<file path="config.mk">
export PLATFORM = ihp-sg13g2
export DESIGN_NAME = crc_sched
export DESIGN_NICKNAME = d
export VERILOG_FILES = /design/src/rtl/crc_sched.sv
export SDC_FILE = /design/constraint.sdc
export NUM_CORES = 1
export LEC_CHECK = 0
export ABC_AREA = 1
export BUFFER_PORTS_ARGS = -buffer_cell sg13g2_buf_2
export CORE_MARGIN = 35
export CORE_UTILIZATION = 45
export DETAILED_ROUTE_END_ITERATION = 8
export PLACE_DENSITY_LB_ADDON = 0.15
export SLEW_MARGIN = 15
export SYNTH_ARGS = -nofsm -noshare
export SYNTH_HDL_FRONTEND = slang
export SYNTH_SLANG_ARGS = --single-unit
</file>
<file path="constraint.sdc">
create_clock -name clk -period 5.46 [get_ports clk]
set_clock_uncertainty 0.2 [all_clocks]
set_input_delay 0.273 -clock clk [delete_from_list [all_inputs] [get_ports clk]]
set_output_delay 0.273 -clock clk [all_outputs]
set_load 0.01 [all_outputs]
</file>
<file path="src/rtl/crc_sched.sv">
// crc_sched: round-robin arbiter that shares one bit-serial CRC engine among
// NUM_REQ requesters, with per-job timeout and ID-tagged responses.
`default_nettype none

module crc_sched #(
  parameter  int NUM_REQ    = 4,
  parameter  int width      = 32,
  parameter  int poly_width = 9,
  parameter  int TIMEOUT    = 255,
  localparam int ID_W       = $clog2(NUM_REQ)
) (
  input  logic                          clk,
  input  logic                          reset,
  input  logic [NUM_REQ-1:0]            req_valid,
  output logic [NUM_REQ-1:0]            req_ready,
  input  logic [NUM_REQ*width-1:0]      req_message,
  input  logic [NUM_REQ*poly_width-1:0] req_poly,
  output logic                          eng_start,
  output logic [width-1:0]              eng_message,
  output logic [poly_width-1:0]         eng_poly,
  input  logic                          eng_done,
  input  logic [poly_width-2:0]         eng_crc,
  output logic                          resp_valid,
  output logic [ID_W-1:0]               resp_id,
  output logic [poly_width-2:0]         resp_crc,
  output logic                          resp_error,
  output logic                          busy
);

  localparam int CNT_W = (TIMEOUT > 1) ? $clog2(TIMEOUT) : 1;
  localparam logic [CNT_W-1:0] CNT_LAST = CNT_W'(TIMEOUT - 1);

  typedef enum logic [1:0] {
    S_IDLE  = 2'd0,
    S_ISSUE = 2'd1,
    S_WAIT  = 2'd2,
    S_RESP  = 2'd3
  } state_t;

  state_t                state_q, state_d;
  logic [ID_W-1:0]       last_grant_q, last_grant_d;
  logic [ID_W-1:0]       cur_id_q, cur_id_d;
  logic [CNT_W-1:0]      cnt_q, cnt_d;
  logic [width-1:0]      msg_q, msg_d;
  logic [poly_width-1:0] poly_q, poly_d;
  logic [poly_width-2:0] crc_q, crc_d;
  logic                  err_q, err_d;

  logic                  grant_found;
  logic [ID_W-1:0]       grant_idx;

  // Explicit modulo keeps the wrap correct when NUM_REQ is not a power of two.
  function automatic logic [ID_W-1:0] wrap_id(input int v);
    return ID_W'(v % NUM_REQ);
  endfunction

  // Scan offsets from far to near so the nearest valid index after last_grant wins.
  always_comb begin
    grant_found = 1'b0;
    grant_idx   = '0;
    for (int k = NUM_REQ; k >= 1; k--) begin
      if (req_valid[wrap_id(int'(last_grant_q) + k)]) begin
        grant_found = 1'b1;
        grant_idx   = wrap_id(int'(last_grant_q) + k);
      end
    end
  end

  always_comb begin
    state_d      = state_q;
    last_grant_d = last_grant_q;
    cur_id_d     = cur_id_q;
    cnt_d        = cnt_q;
    msg_d        = msg_q;
    poly_d       = poly_q;
    crc_d        = crc_q;
    err_d        = err_q;
    req_ready    = '0;
    case (state_q)
      S_IDLE: begin
        if (grant_found && !reset) begin
          req_ready[grant_idx] = 1'b1;
          msg_d    = req_message[int'(grant_idx)*width +: width];
          poly_d   = req_poly[int'(grant_idx)*poly_width +: poly_width];
          cur_id_d = grant_idx;
          state_d  = S_ISSUE;
        end
      end
      S_ISSUE: begin
        cnt_d   = '0;
        state_d = S_WAIT;
      end
      S_WAIT: begin
        if (eng_done) begin
          crc_d   = eng_crc;
          err_d   = 1'b0;
          state_d = S_RESP;
        end else if (cnt_q == CNT_LAST) begin
          crc_d   = '0;
          err_d   = 1'b1;
          state_d = S_RESP;
        end else begin
          cnt_d = cnt_q + CNT_W'(1);
        end
      end
      S_RESP: begin
        last_grant_d = cur_id_q;
        state_d      = S_IDLE;
      end
      default: state_d = S_IDLE;
    endcase
  end

  always_ff @(posedge clk or posedge reset) begin
    if (reset) begin
      state_q      <= S_IDLE;
      last_grant_q <= ID_W'(NUM_REQ - 1);
      cur_id_q     <= '0;
      cnt_q        <= '0;
      msg_q        <= '0;
      poly_q       <= '0;
      crc_q        <= '0;
      err_q        <= 1'b0;
    end else begin
      state_q      <= state_d;
      last_grant_q <= last_grant_d;
      cur_id_q     <= cur_id_d;
      cnt_q        <= cnt_d;
      msg_q        <= msg_d;
      poly_q       <= poly_d;
      crc_q        <= crc_d;
      err_q        <= err_d;
    end
  end

  assign eng_start   = (state_q == S_ISSUE);
  assign eng_message = msg_q;
  assign eng_poly    = poly_q;
  assign resp_valid  = (state_q == S_RESP);
  assign resp_id     = resp_valid ? cur_id_q : '0;
  assign resp_crc    = crc_q;
  assign resp_error  = err_q;
  assign busy        = (state_q != S_IDLE);

endmodule

`default_nettype wire

</file>
-- Word-level counts from Yosys, hierarchy flattened
Index checks and enable logic that the tools add are counted.
- equal/unequal tests: 8
- $mul: 1
- reduce and logical (&&, ||, !) cells: 11
- $add $sub $neg: 5
- multiplexer cells: 32
- shift-type cells: 2
- $lt $le $gt $ge: 6
- operator list (operator ; count):
    variable part select 128 x 8 -> 32 bit ; 1
    variable part select 36 x 7 -> 9 bit ; 1
    two-way mux 8 bit ; 4
    two-way mux 2 bit ; 8
    case mux 8 bit (2 select lines) ; 1
    less-than comparator 2 x 3 -> 1 bit, second input constant ; 5
    two-way mux 1 bit ; 11
    adder 8 x 1 -> 8 bit, second input constant ; 1
    binary-select mux 1 bit (select 2 bit) ; 4
    == test 8 bit, second input constant ; 1
    two-way mux 4 bit ; 2
    case mux 2 bit (4 select lines) ; 1
    multiplier 2 x 4 -> 6 bit, second input constant ; 1
    != test 2 bit, second input constant ; 3
    AND reduction 2 bit ; 3
    nonzero test 2 bit ; 3
    adder 2 x 1 -> 2 bit, second input constant ; 2
    adder 2 bit, second input constant ; 2
    == test 2 bit, second input constant ; 2
    != test 3 bit, second input constant ; 1
    AND reduction 3 bit ; 1
    demux 1 bit (select 2 bit) ; 1
    == test 2 x 1 -> 1 bit, second input constant ; 1
    >= comparator 2 x 1 -> 1 bit, second input constant ; 1
    3 further kinds ; 4
- bits of input ports: 179
- bits in registers: 64
- output and inout port bits: 59
- logic and storage cells: 73

-- Depth between registers and ports, before layout
Gate-level depths: netlist of run 1.
- depth in word-level cells: 13
- gate-level depth with buffers: 15
- depth with buffers taken out: 12

-- Worst setup path after synthesis of run 1
No wires, ideal clock.
- kind: input port to output port
- from: input reset
- to: output req_ready[2]
- path buffers: 3
- data arrival time: 2.039 ns
- cell stages on the path: 8
- required time: 4.987 ns
- path slack: 2.948 ns
- cell sequence: inv_1 nand4_1 buf_1 nor2_1 buf_2 buf_4 inv_1 nor2_1
- word-level cells in the longest chain between the ends: 4
- ends and longest elaborated chain (item ; line ; source):
    from (decl) ; 13 ; input logic reset,
    zero test 1 bit (no source line) ; n/a ;
    logical AND 1 bit ; 81 ; if (grant_found && !reset) begin
    two-way mux 4 bit ; 81 ;
    two-way mux 4 bit ; 79 ; case (state_q)
    to (decl) ; 15 ; output logic [NUM_REQ-1:0] req_ready,
Every way passes these cells.

-- Worst setup path after layout of run 1
- from: register last_grant_q[0]
- to: output req_ready[2]
- word-level cells in the longest chain between the ends: 13
- elaborated cells between the ends (all ways): 28
- those cells by class: add/sub: 4; order compare: 2; mux: 20; reduce/logical: 2
- ends and longest elaborated chain (item ; line ; source):
    from (decl) ; 41 ; logic [ID_W-1:0] last_grant_q, last_grant_d;
    from (signal assigned) ; 117 ; last_grant_q <= ID_W'(NUM_REQ - 1);
    from (signal assigned) ; 126 ; last_grant_q <= last_grant_d;
    adder 2 x 1 -> 2 bit ; 62, 64 ;
    binary-select mux 1 bit (select 2 bit) ; 62 ; if (req_valid[wrap_id(int'(last_grant_q) + k)]) begin
    two-way mux 1 bit (implied by the code) ; 62 ;
    two-way mux 2 bit (4 in series) ; 62 ;
    less-than comparator 2 x 3 -> 1 bit (implied by the code) / >= comparator 2 x 1 -> 1 bit (equally long branches) ; 82 ; req_ready[grant_idx] = 1'b1;
    logical AND 1 bit (implied by the code) ; 82 ;
    two-way mux 1 bit (implied by the code) ; 82 ;
    demux 1 bit (select 2 bit) ; 82 ;
    two-way mux 4 bit (*) ; 81 ;
    two-way mux 4 bit (*) ; 79 ;
Mark *: on every way between the ends. The rest lies on a longest branch, timed or not. The select of a mux whose other input is x is not followed.

==> qor.txt, run 1 <==
===============================================================================================
Status                                                                             complete, but fails checks
Failing checks                                                                     fanout limit
Number of gates resized after cts                                                             0
Multiplexer share of the synthesized area                                                    0%
Simple logic cell fraction of the synthesized area                                        48.1%
Combinational family with the most area after synthesis                            simple AND/OR/NAND/NOR gates
Clock tree sinks                                                                             64
Setup total negative slack                                                                 0 ns
DRC Markers                                                                                   0
Total power consumption of the routed design                                            3.09 mW
Element type at the critical path start                                               flip-flop
Number of synthesized register bits                                                          64
Measured slew at the worst slew-check pin                                              0.417 ns
Number of maximum-capacitance violations                                                      0
TritonRoute pass-1 iters                                                                      4
Wire length of the first global-routing pass                                           41200 um
Overflow left after global routing                                                            0
Worst path bufs/invs                                                                          7
Shortest period the worst path allows                                                   2.69 ns
Switching Fraction                                                                        38.0%
Hold Crit Depth                                                                               5
Switching component of the power                                                        1.17 mW
Largest stage delay, worst path                                                         0.24 ns
Post-Syn Instances                                                                          766
Net count after synthesis                                                                   945
Clock buffer depth                                                                            2
Clock network fraction of design power                                                    19.6%
Library cell contributing the largest single delay on the critical path            sg13g2_buf_1
Most used cell along the critical path                                             sg13g2_buf_1
Critical path data arrival time                                                         2.22 ns
Total power density per cell area                                                    261 nW/um2
Post CTS Setup Buffer Count                                                                   0
Root buffer selected by CTS                                                        sg13g2_buf_8
Total detailed-routing wirelength                                                      28800 um
Routed via count                                                                           5587
Register share of total power                                                             32.3%
Register Area                                                                          3140 um2
Start-to-end type of the worst setup path                                          flip-flop to primary output
Initial antenna violation count                                                               0
Effective utilization at floorplan                                                        47.2%
H-tree Lvls                                                                                   4
Multi-input logic area                                                                 4700 um2
Standard-cell rows                                                                           36
Place WS                                                                                2.84 ns
Horiz. Die Dim                                                                           212 um
Die footprint                                                                         45100 um2
Number of vias per cell                                                                    5.32
Pins over their fanout limit                                                                  1
Xor-xnor portion of the synthesized cell area                                            0.477%
Leak pwr                                                                                 526 nW
Max Fanout on Critical Path                                                                   8
Largest net degree at the start of global routing                                            17
Max Transition Viols Final                                                                    0
Proportion of layout cells with a drive suffix above 1                                    27.9%
Synthesized area per cell                                                              11.9 um2
Via count of the first global-routing pass                                                 5635
FMAX                                                                                    371 MHz
Final weighted congestion in routability-driven placement                                 0.606
Post-route worst hold slack                                                           0.0364 ns
Prevailing post-synth register cell                                                sg13g2_dfrbpq_1
Diode count                                                                                   0
Hpwl dp                                                                                24700 um
Part of the power in combinational logic                                                  48.1%
Maximum resistive drop on vdd                                                           7.17 mV
Area of the mapped netlist                                                             9130 um2
Class of the tightest hold or removal check                                        input port to flip-flop
Die Height                                                                               212 um
Distinct cell type count of the synthesized netlist                                          23
Area growth syn-to-layout                                                                 29.7%
TAP cells                                                                                     0
Depth of the most critical reg-to-reg path                                                   17
Average detailed-routed wire length per instance                                        27.4 um
Worst path cell trace                                                              buf_1 > inv_4 > buf_1 > nand2_1 > nand2_2 > nand2_1 > nand2_2 > nand2_2 > nand3_1 > nand2_2 > buf_1 > buf_1 > buf_1 > nor2_1 > buf_2
Complex-gate fraction of the synthesized area                                             2.94%
RSZ-0062 raised after global routing                                                         no
Number of port buffers                                                                      237
Core Region                                                                           19300 um2
Number of nets with antenna violations after detailed routing                                 0
CTS buffer count                                                                             17
Count of final hold-check violations                                                          0
Count of nets after finishing                                                              1232
TritonCTS clock tree                                                                       done
Sort of element at the end of the critical path                                    primary output
Synthesis Warnings                                                                            1
Global routing usage summed across all routing layers                                     8.31%
Clock input transition at the sequential cells of the worst setup and hold paths        0.03 ns
Levels on crit path                                                                          15
Data required time at the worst endpoint                                                4.99 ns
Internal                                                                                1.91 mW
Endpoints failing setup                                                                       0
Fraction of the yosys area taken by sequential cells                                      34.4%
Headroom to the max-slew limit                                                            83.4%
Io pins                                                                                     238
Clock network latency to the later pin of the worst-skew pair                           0.29 ns
Fraction of the cycle the final worst path needs                                          49.3%
Number of DRC violations after detailed-routing iteration 0                                 326
Family with the most delay on the worst path                                       buffers and inverters
Filler cell count                                                                          1170
Worst setup slack after layout                                                          2.77 ns
===============================================================================================
[kinds of logic after synthesis]
kind of cell | after synthesis
simple gates | 540
xor+xnor | 3
compound gates | 29
buf+inv | 130
flops | 64
[synthesized netlist by cell type (10+ instances only)]
library cell     count  area, um2
sg13g2_nor2_2       27        294
sg13g2_nor2_1       70        508
sg13g2_dfrbpq_1     64       3140
sg13g2_nor2b_1      41        372
sg13g2_buf_4        12        174
sg13g2_buf_2        18        163
sg13g2_o21ai_1      17        154
sg13g2_nand3_1     132       1200
sg13g2_a21oi_1      10       90.7
sg13g2_nand2_2      11        120
sg13g2_nand2_1     252       1830
sg13g2_inv_1        79        430
[metal layers]
metal	vias to the layer above	global-route usage [%]	routed length, um	part of all wire, %
Metal1	2995	-	-	-
Metal2	2466	20.4	15300	53
Metal3	126	13.5	12700	44
Metal4	0	0	790	2.7
Metal5	-	0	0	0
[metrics by stage]
step                instances  util (%)  area, um2
finish                   1051      61.2      11800
detailed placement       1026      56.7      11000
global placement         1026      56.7      11000
floorplan                 766         -       9130
CTS                      1051      61.2      11800
global route             1051      61.2      11800
[placed cells by master, fill, tap and decap left out]
| cell | n |
|---|---|
| sg13g2_buf_2 | 237 |
| sg13g2_nor2b_1 | 41 |
| sg13g2_nor2_1 | 70 |
| sg13g2_buf_1 | 73 |
| sg13g2_nand2_2 | 11 |
| sg13g2_xnor2_1 | 2 |
| sg13g2_a21oi_1 | 10 |
| sg13g2_nor2_2 | 27 |
| sg13g2_inv_4 | 1 |
| sg13g2_o21ai_1 | 17 |
| sg13g2_dlygate4sd3_1 | 8 |
| sg13g2_inv_1 | 79 |
| sg13g2_nand4_1 | 4 |
| sg13g2_nand3_1 | 132 |
| sg13g2_buf_8 | 1 |
| sg13g2_a22oi_1 | 1 |
| sg13g2_nor3_1 | 2 |
| sg13g2_buf_16 | 16 |
| sg13g2_nand2_1 | 252 |
| sg13g2_and2_1 | 1 |
| sg13g2_dfrbpq_1 | 64 |
| sg13g2_a21o_1 | 1 |
| sg13g2_xor2_1 | 1 |
[flip-flops by register name (all words and copies together) (netlist names)]
name          flops
eng_message      32
cur_id_q          2
last_grant_q      2
eng_poly          9
resp_error        1
resp_crc          8
cnt_q             8
state_q           2
[final cells by class]
class                   instances  share of cell area [%]
repair buffers                318                    23.7
flip-flops and latches         64                    26.5
clock buffers                  17                    6.33
inverters                      80                    3.72
multi-input cells             572                    39.7
[power groups by stage]
stage | registers [mW] | clock network, mW | logic, mW
after global routing | 1.01 | 0.630 | 1.68
after global placement | 0.999 | 0 | 1.48
after CTS | 0.998 | 0.611 | 1.49
final | 0.997 | 0.604 | 1.48
after detailed placement | 1.00 | 0 | 1.48
after floorplan | 1.03 | 0 | 1.25
[final timing paths]
check | from | slack [ns] | endpoint
max in group asynchronous | reset | 4.16 | eng_message[13]
hold / removal | req_message[12] | 0.04 | eng_message[12]
setup / recovery | last_grant_q[0] | 2.77 | req_ready[2]
hold reg to reg | resp_crc[3] | 0.09 | resp_crc[3]
min in group asynchronous | reset | 0.18 | eng_poly[5]
setup reg to reg | last_grant_q[0] | 2.93 | eng_poly[7]
[worst register-to-register path, delay by kind of cell, from the launching register on]
family	cells	stage delay, ns
flip-flops	1	0.23
AO/OA/AOI/OAI	2	0.14
buffers and inverters	6	1.03
AND/OR/NAND/NOR	9	0.82
[timing repair]
action / in CTS / in global routing
endpoints found under the setup margin: 0 / 0
hold endpoints to repair: 8 / 0
hold buffers: 8 / 0
(Power assumes the default switching activity.)
==> run 2, diff against run 1 <==
==> constraint.sdc (replaced) <==
create_clock -name clk -period 2.19 [get_ports clk]
set_clock_uncertainty 0.2 [all_clocks]
set_input_delay 0.1095 -clock clk [delete_from_list [all_inputs] [get_ports clk]]
set_output_delay 0.1095 -clock clk [all_outputs]
set_load 0.01 [all_outputs]
==> run 2 against run 1 <==
  * The flow still finishes with violations (fanout limit)
  * Global-route usage increased by 1.9 points
  * Setup slack worse by 2.7 ns
  * Critical path type is now flip-flop to flip-flop
  * Clock-buffer cell count stayed put
  * Via count increased by 22%
  * Critical path depth down 3
  * Sequential share of layout area decreased by 5.2 points
  * Combinational power rose to 3.0 times the previous value
  * Largest cell class is now buffers
  * Non-clock buffer count is 176 higher
==> qor.txt, run 2 (synthesized netlist as in run 1, its figures left out) <==
===============================================================================================
Number of port buffers                                                                      237
Number of maximum-capacitance violations                                                      0
Startpoint of the most critical register-to-register path                          last_grant_q[0]
Via count of the first global-routing pass                                                 6680
Wire length of the first global-routing pass                                           50900 um
Horiz. Die Dim                                                                           212 um
Measured slew at the worst slew-check pin                                              0.225 ns
Root buffer selected by CTS                                                        sg13g2_buf_8
Sort of element at the end of the critical path                                       flip-flop
Total detailed-routing wirelength                                                      35700 um
Clock buffer depth                                                                            2
Worst setup path start                                                             last_grant_q[0]
TAP cells                                                                                     0
Worst path cell trace                                                              buf_4 > xor2_1 > nand2_1 > nand2_2 > nand3_1 > nand2_2 > buf_8 > nand3_1 > nand2_1 > dlygate4sd3_1 > nand2_1 > nand2_1
Number of DRC violations after detailed-routing iteration 0                                 722
Family with the most delay on the worst path                                       simple AND/OR/NAND/NOR gates
DRC Markers                                                                                   0
Largest net degree at the start of global routing                                            17
Fraction of the cycle the final worst path needs                                          94.6%
Status                                                                             complete, but fails checks
Core Region                                                                           19300 um2
Filler cell count                                                                           849
Standard-cell rows                                                                           36
Number of nets with antenna violations after detailed routing                                 0
Clock tree sinks                                                                             64
Shortest period the worst path allows                                                   2.07 ns
Most common cell after layout, fill and taps aside                                 sg13g2_nand2_1
Hpwl dp                                                                                24900 um
Area growth syn-to-layout                                                                 61.3%
H-tree Lvls                                                                                   4
Count of nets after finishing                                                              1408
Overflow left after global routing                                                            0
Final weighted congestion in routability-driven placement                                 0.607
Die footprint                                                                         45100 um2
Class of the tightest hold or removal check                                        flip-flop to flip-flop
Number of vias per cell                                                                    5.55
Critical path data arrival time                                                         2.04 ns
Element type at the critical path start                                               flip-flop
Proportion of layout cells with a drive suffix above 1                                    25.3%
Start-to-end type of the worst setup path                                          flip-flop to flip-flop
Library cell contributing the largest single delay on the critical path            sg13g2_dlygate4sd3_1
Global routing usage summed across all routing layers                                     10.2%
Routed via count                                                                           6811
Average detailed-routed wire length per instance                                        29.1 um
Max Fanout on Critical Path                                                                   8
Die Height                                                                               212 um
Flip-flop count of the largest register, all copies and words added                          32
Maximum resistive drop on vdd                                                           9.02 mV
Total power consumption of the routed design                                            8.40 mW
TritonCTS clock tree                                                                       done
Endpoints failing setup                                                                       0
TritonRoute pass-1 iters                                                                      7
Count of final hold-check violations                                                          0
Diode count                                                                                   0
Worst path bufs/invs                                                                          3
Clock input transition at the sequential cells of the worst setup and hold paths        0.03 ns
Largest stage delay, worst path                                                         0.38 ns
Hold_sp                                                                                cnt_q[5]
Pins over their fanout limit                                                                  1
Data required time at the worst endpoint                                                2.16 ns
Most used cell along the critical path                                             sg13g2_nand2_1
Leak pwr                                                                                 437 nW
Final cell utilization of the core                                                        76.1%
Leading cell types in the layout, fill and taps excluded                           252 x sg13g2_nand2_1, 244 x sg13g2_buf_2, 174 x sg13g2_dlygate4sd3_1, 132 x sg13g2_nand3_1, 78 x sg13g2_inv_1
Headroom to the max-slew limit                                                            91.0%
CTS buffer count                                                                             17
R2r setup slk                                                                           0.12 ns
FMAX                                                                                    482 MHz
Initial antenna violation count                                                               0
RSZ-0062 raised after global routing                                                        yes
Clock network latency to the later pin of the worst-skew pair                           0.29 ns
Io pins                                                                                     238
Total power density per cell area                                                    570 nW/um2
Failing checks                                                                     fanout limit
Max Transition Viols Final                                                                    0
Effective utilization at floorplan                                                        47.2%
===============================================================================================
-- run 2: what timing repair did --
item / 4_1_cts / 5_1_grt
endpoints found under the setup margin: 3 / 13
resized for setup: 2 / 15
setup buffers: 0 / 4
endpoints found under the hold margin: 55 / 0
pin swaps: 0 / 4
hold buffers: 174 / 0
-- run 2: routing by layer --
metal | routed length (um) | vias up | global-route usage, %
Metal5 | 83 | - | 0
Metal3 | 13900 | 385 | 14.5
Metal4 | 3360 | 14 | 1.74
Metal1 | - | 3346 | -
Metal2 | 18300 | 3066 | 26.0
-- run 2: layout make-up --
| class | instances | area (um2) | share of cell area, % |
|---|---|---|---|
| inverters | 80 | 443 | 3.01 |
| repair buffers | 494 | 5690 | 38.6 |
| clock buffers | 17 | 749 | 5.09 |
| multi-input cells | 572 | 4700 | 31.9 |
| flip-flops and latches | 64 | 3140 | 21.3 |
-- run 2: per-stage QoR --
stage	worst slack (ns)	area [um2]	TNS, ns	instances	hold slack (ns)
6_report	0.117	14700	0	1227	0.0881
5_1_grt	-0.00702	14700	-0.00774	1227	0.108
4_1_cts	0.0226	14600	0	1223	0.0906
3_5_place_dp	0.201	11000	0	1032	0.0813
2_1_floorplan	0.498	9130	0	766	0.0201
3_3_place_gp	0.275	11000	0	1032	0.0781
-- run 2: where the power goes --
| part | internal [mW] | switching (mW) |
|---|---|---|
| combinational | 1.80 | 2.58 |
| sequential | 2.32 | 0.177 |
| clock | 1.09 | 0.425 |
-- run 2: path summary, 6_finish.rpt --
| kind | endpoint | cells past startpoint |
|---|---|---|
| min reg2reg | cnt_q[5] | 1 |
| min | cnt_q[5] | 1 |
| min in group asynchronous | resp_error | 3 |
| max reg2reg | eng_message[6] | 12 |
| max | eng_message[6] | 12 |
| max in group asynchronous | eng_message[8] | 6 |
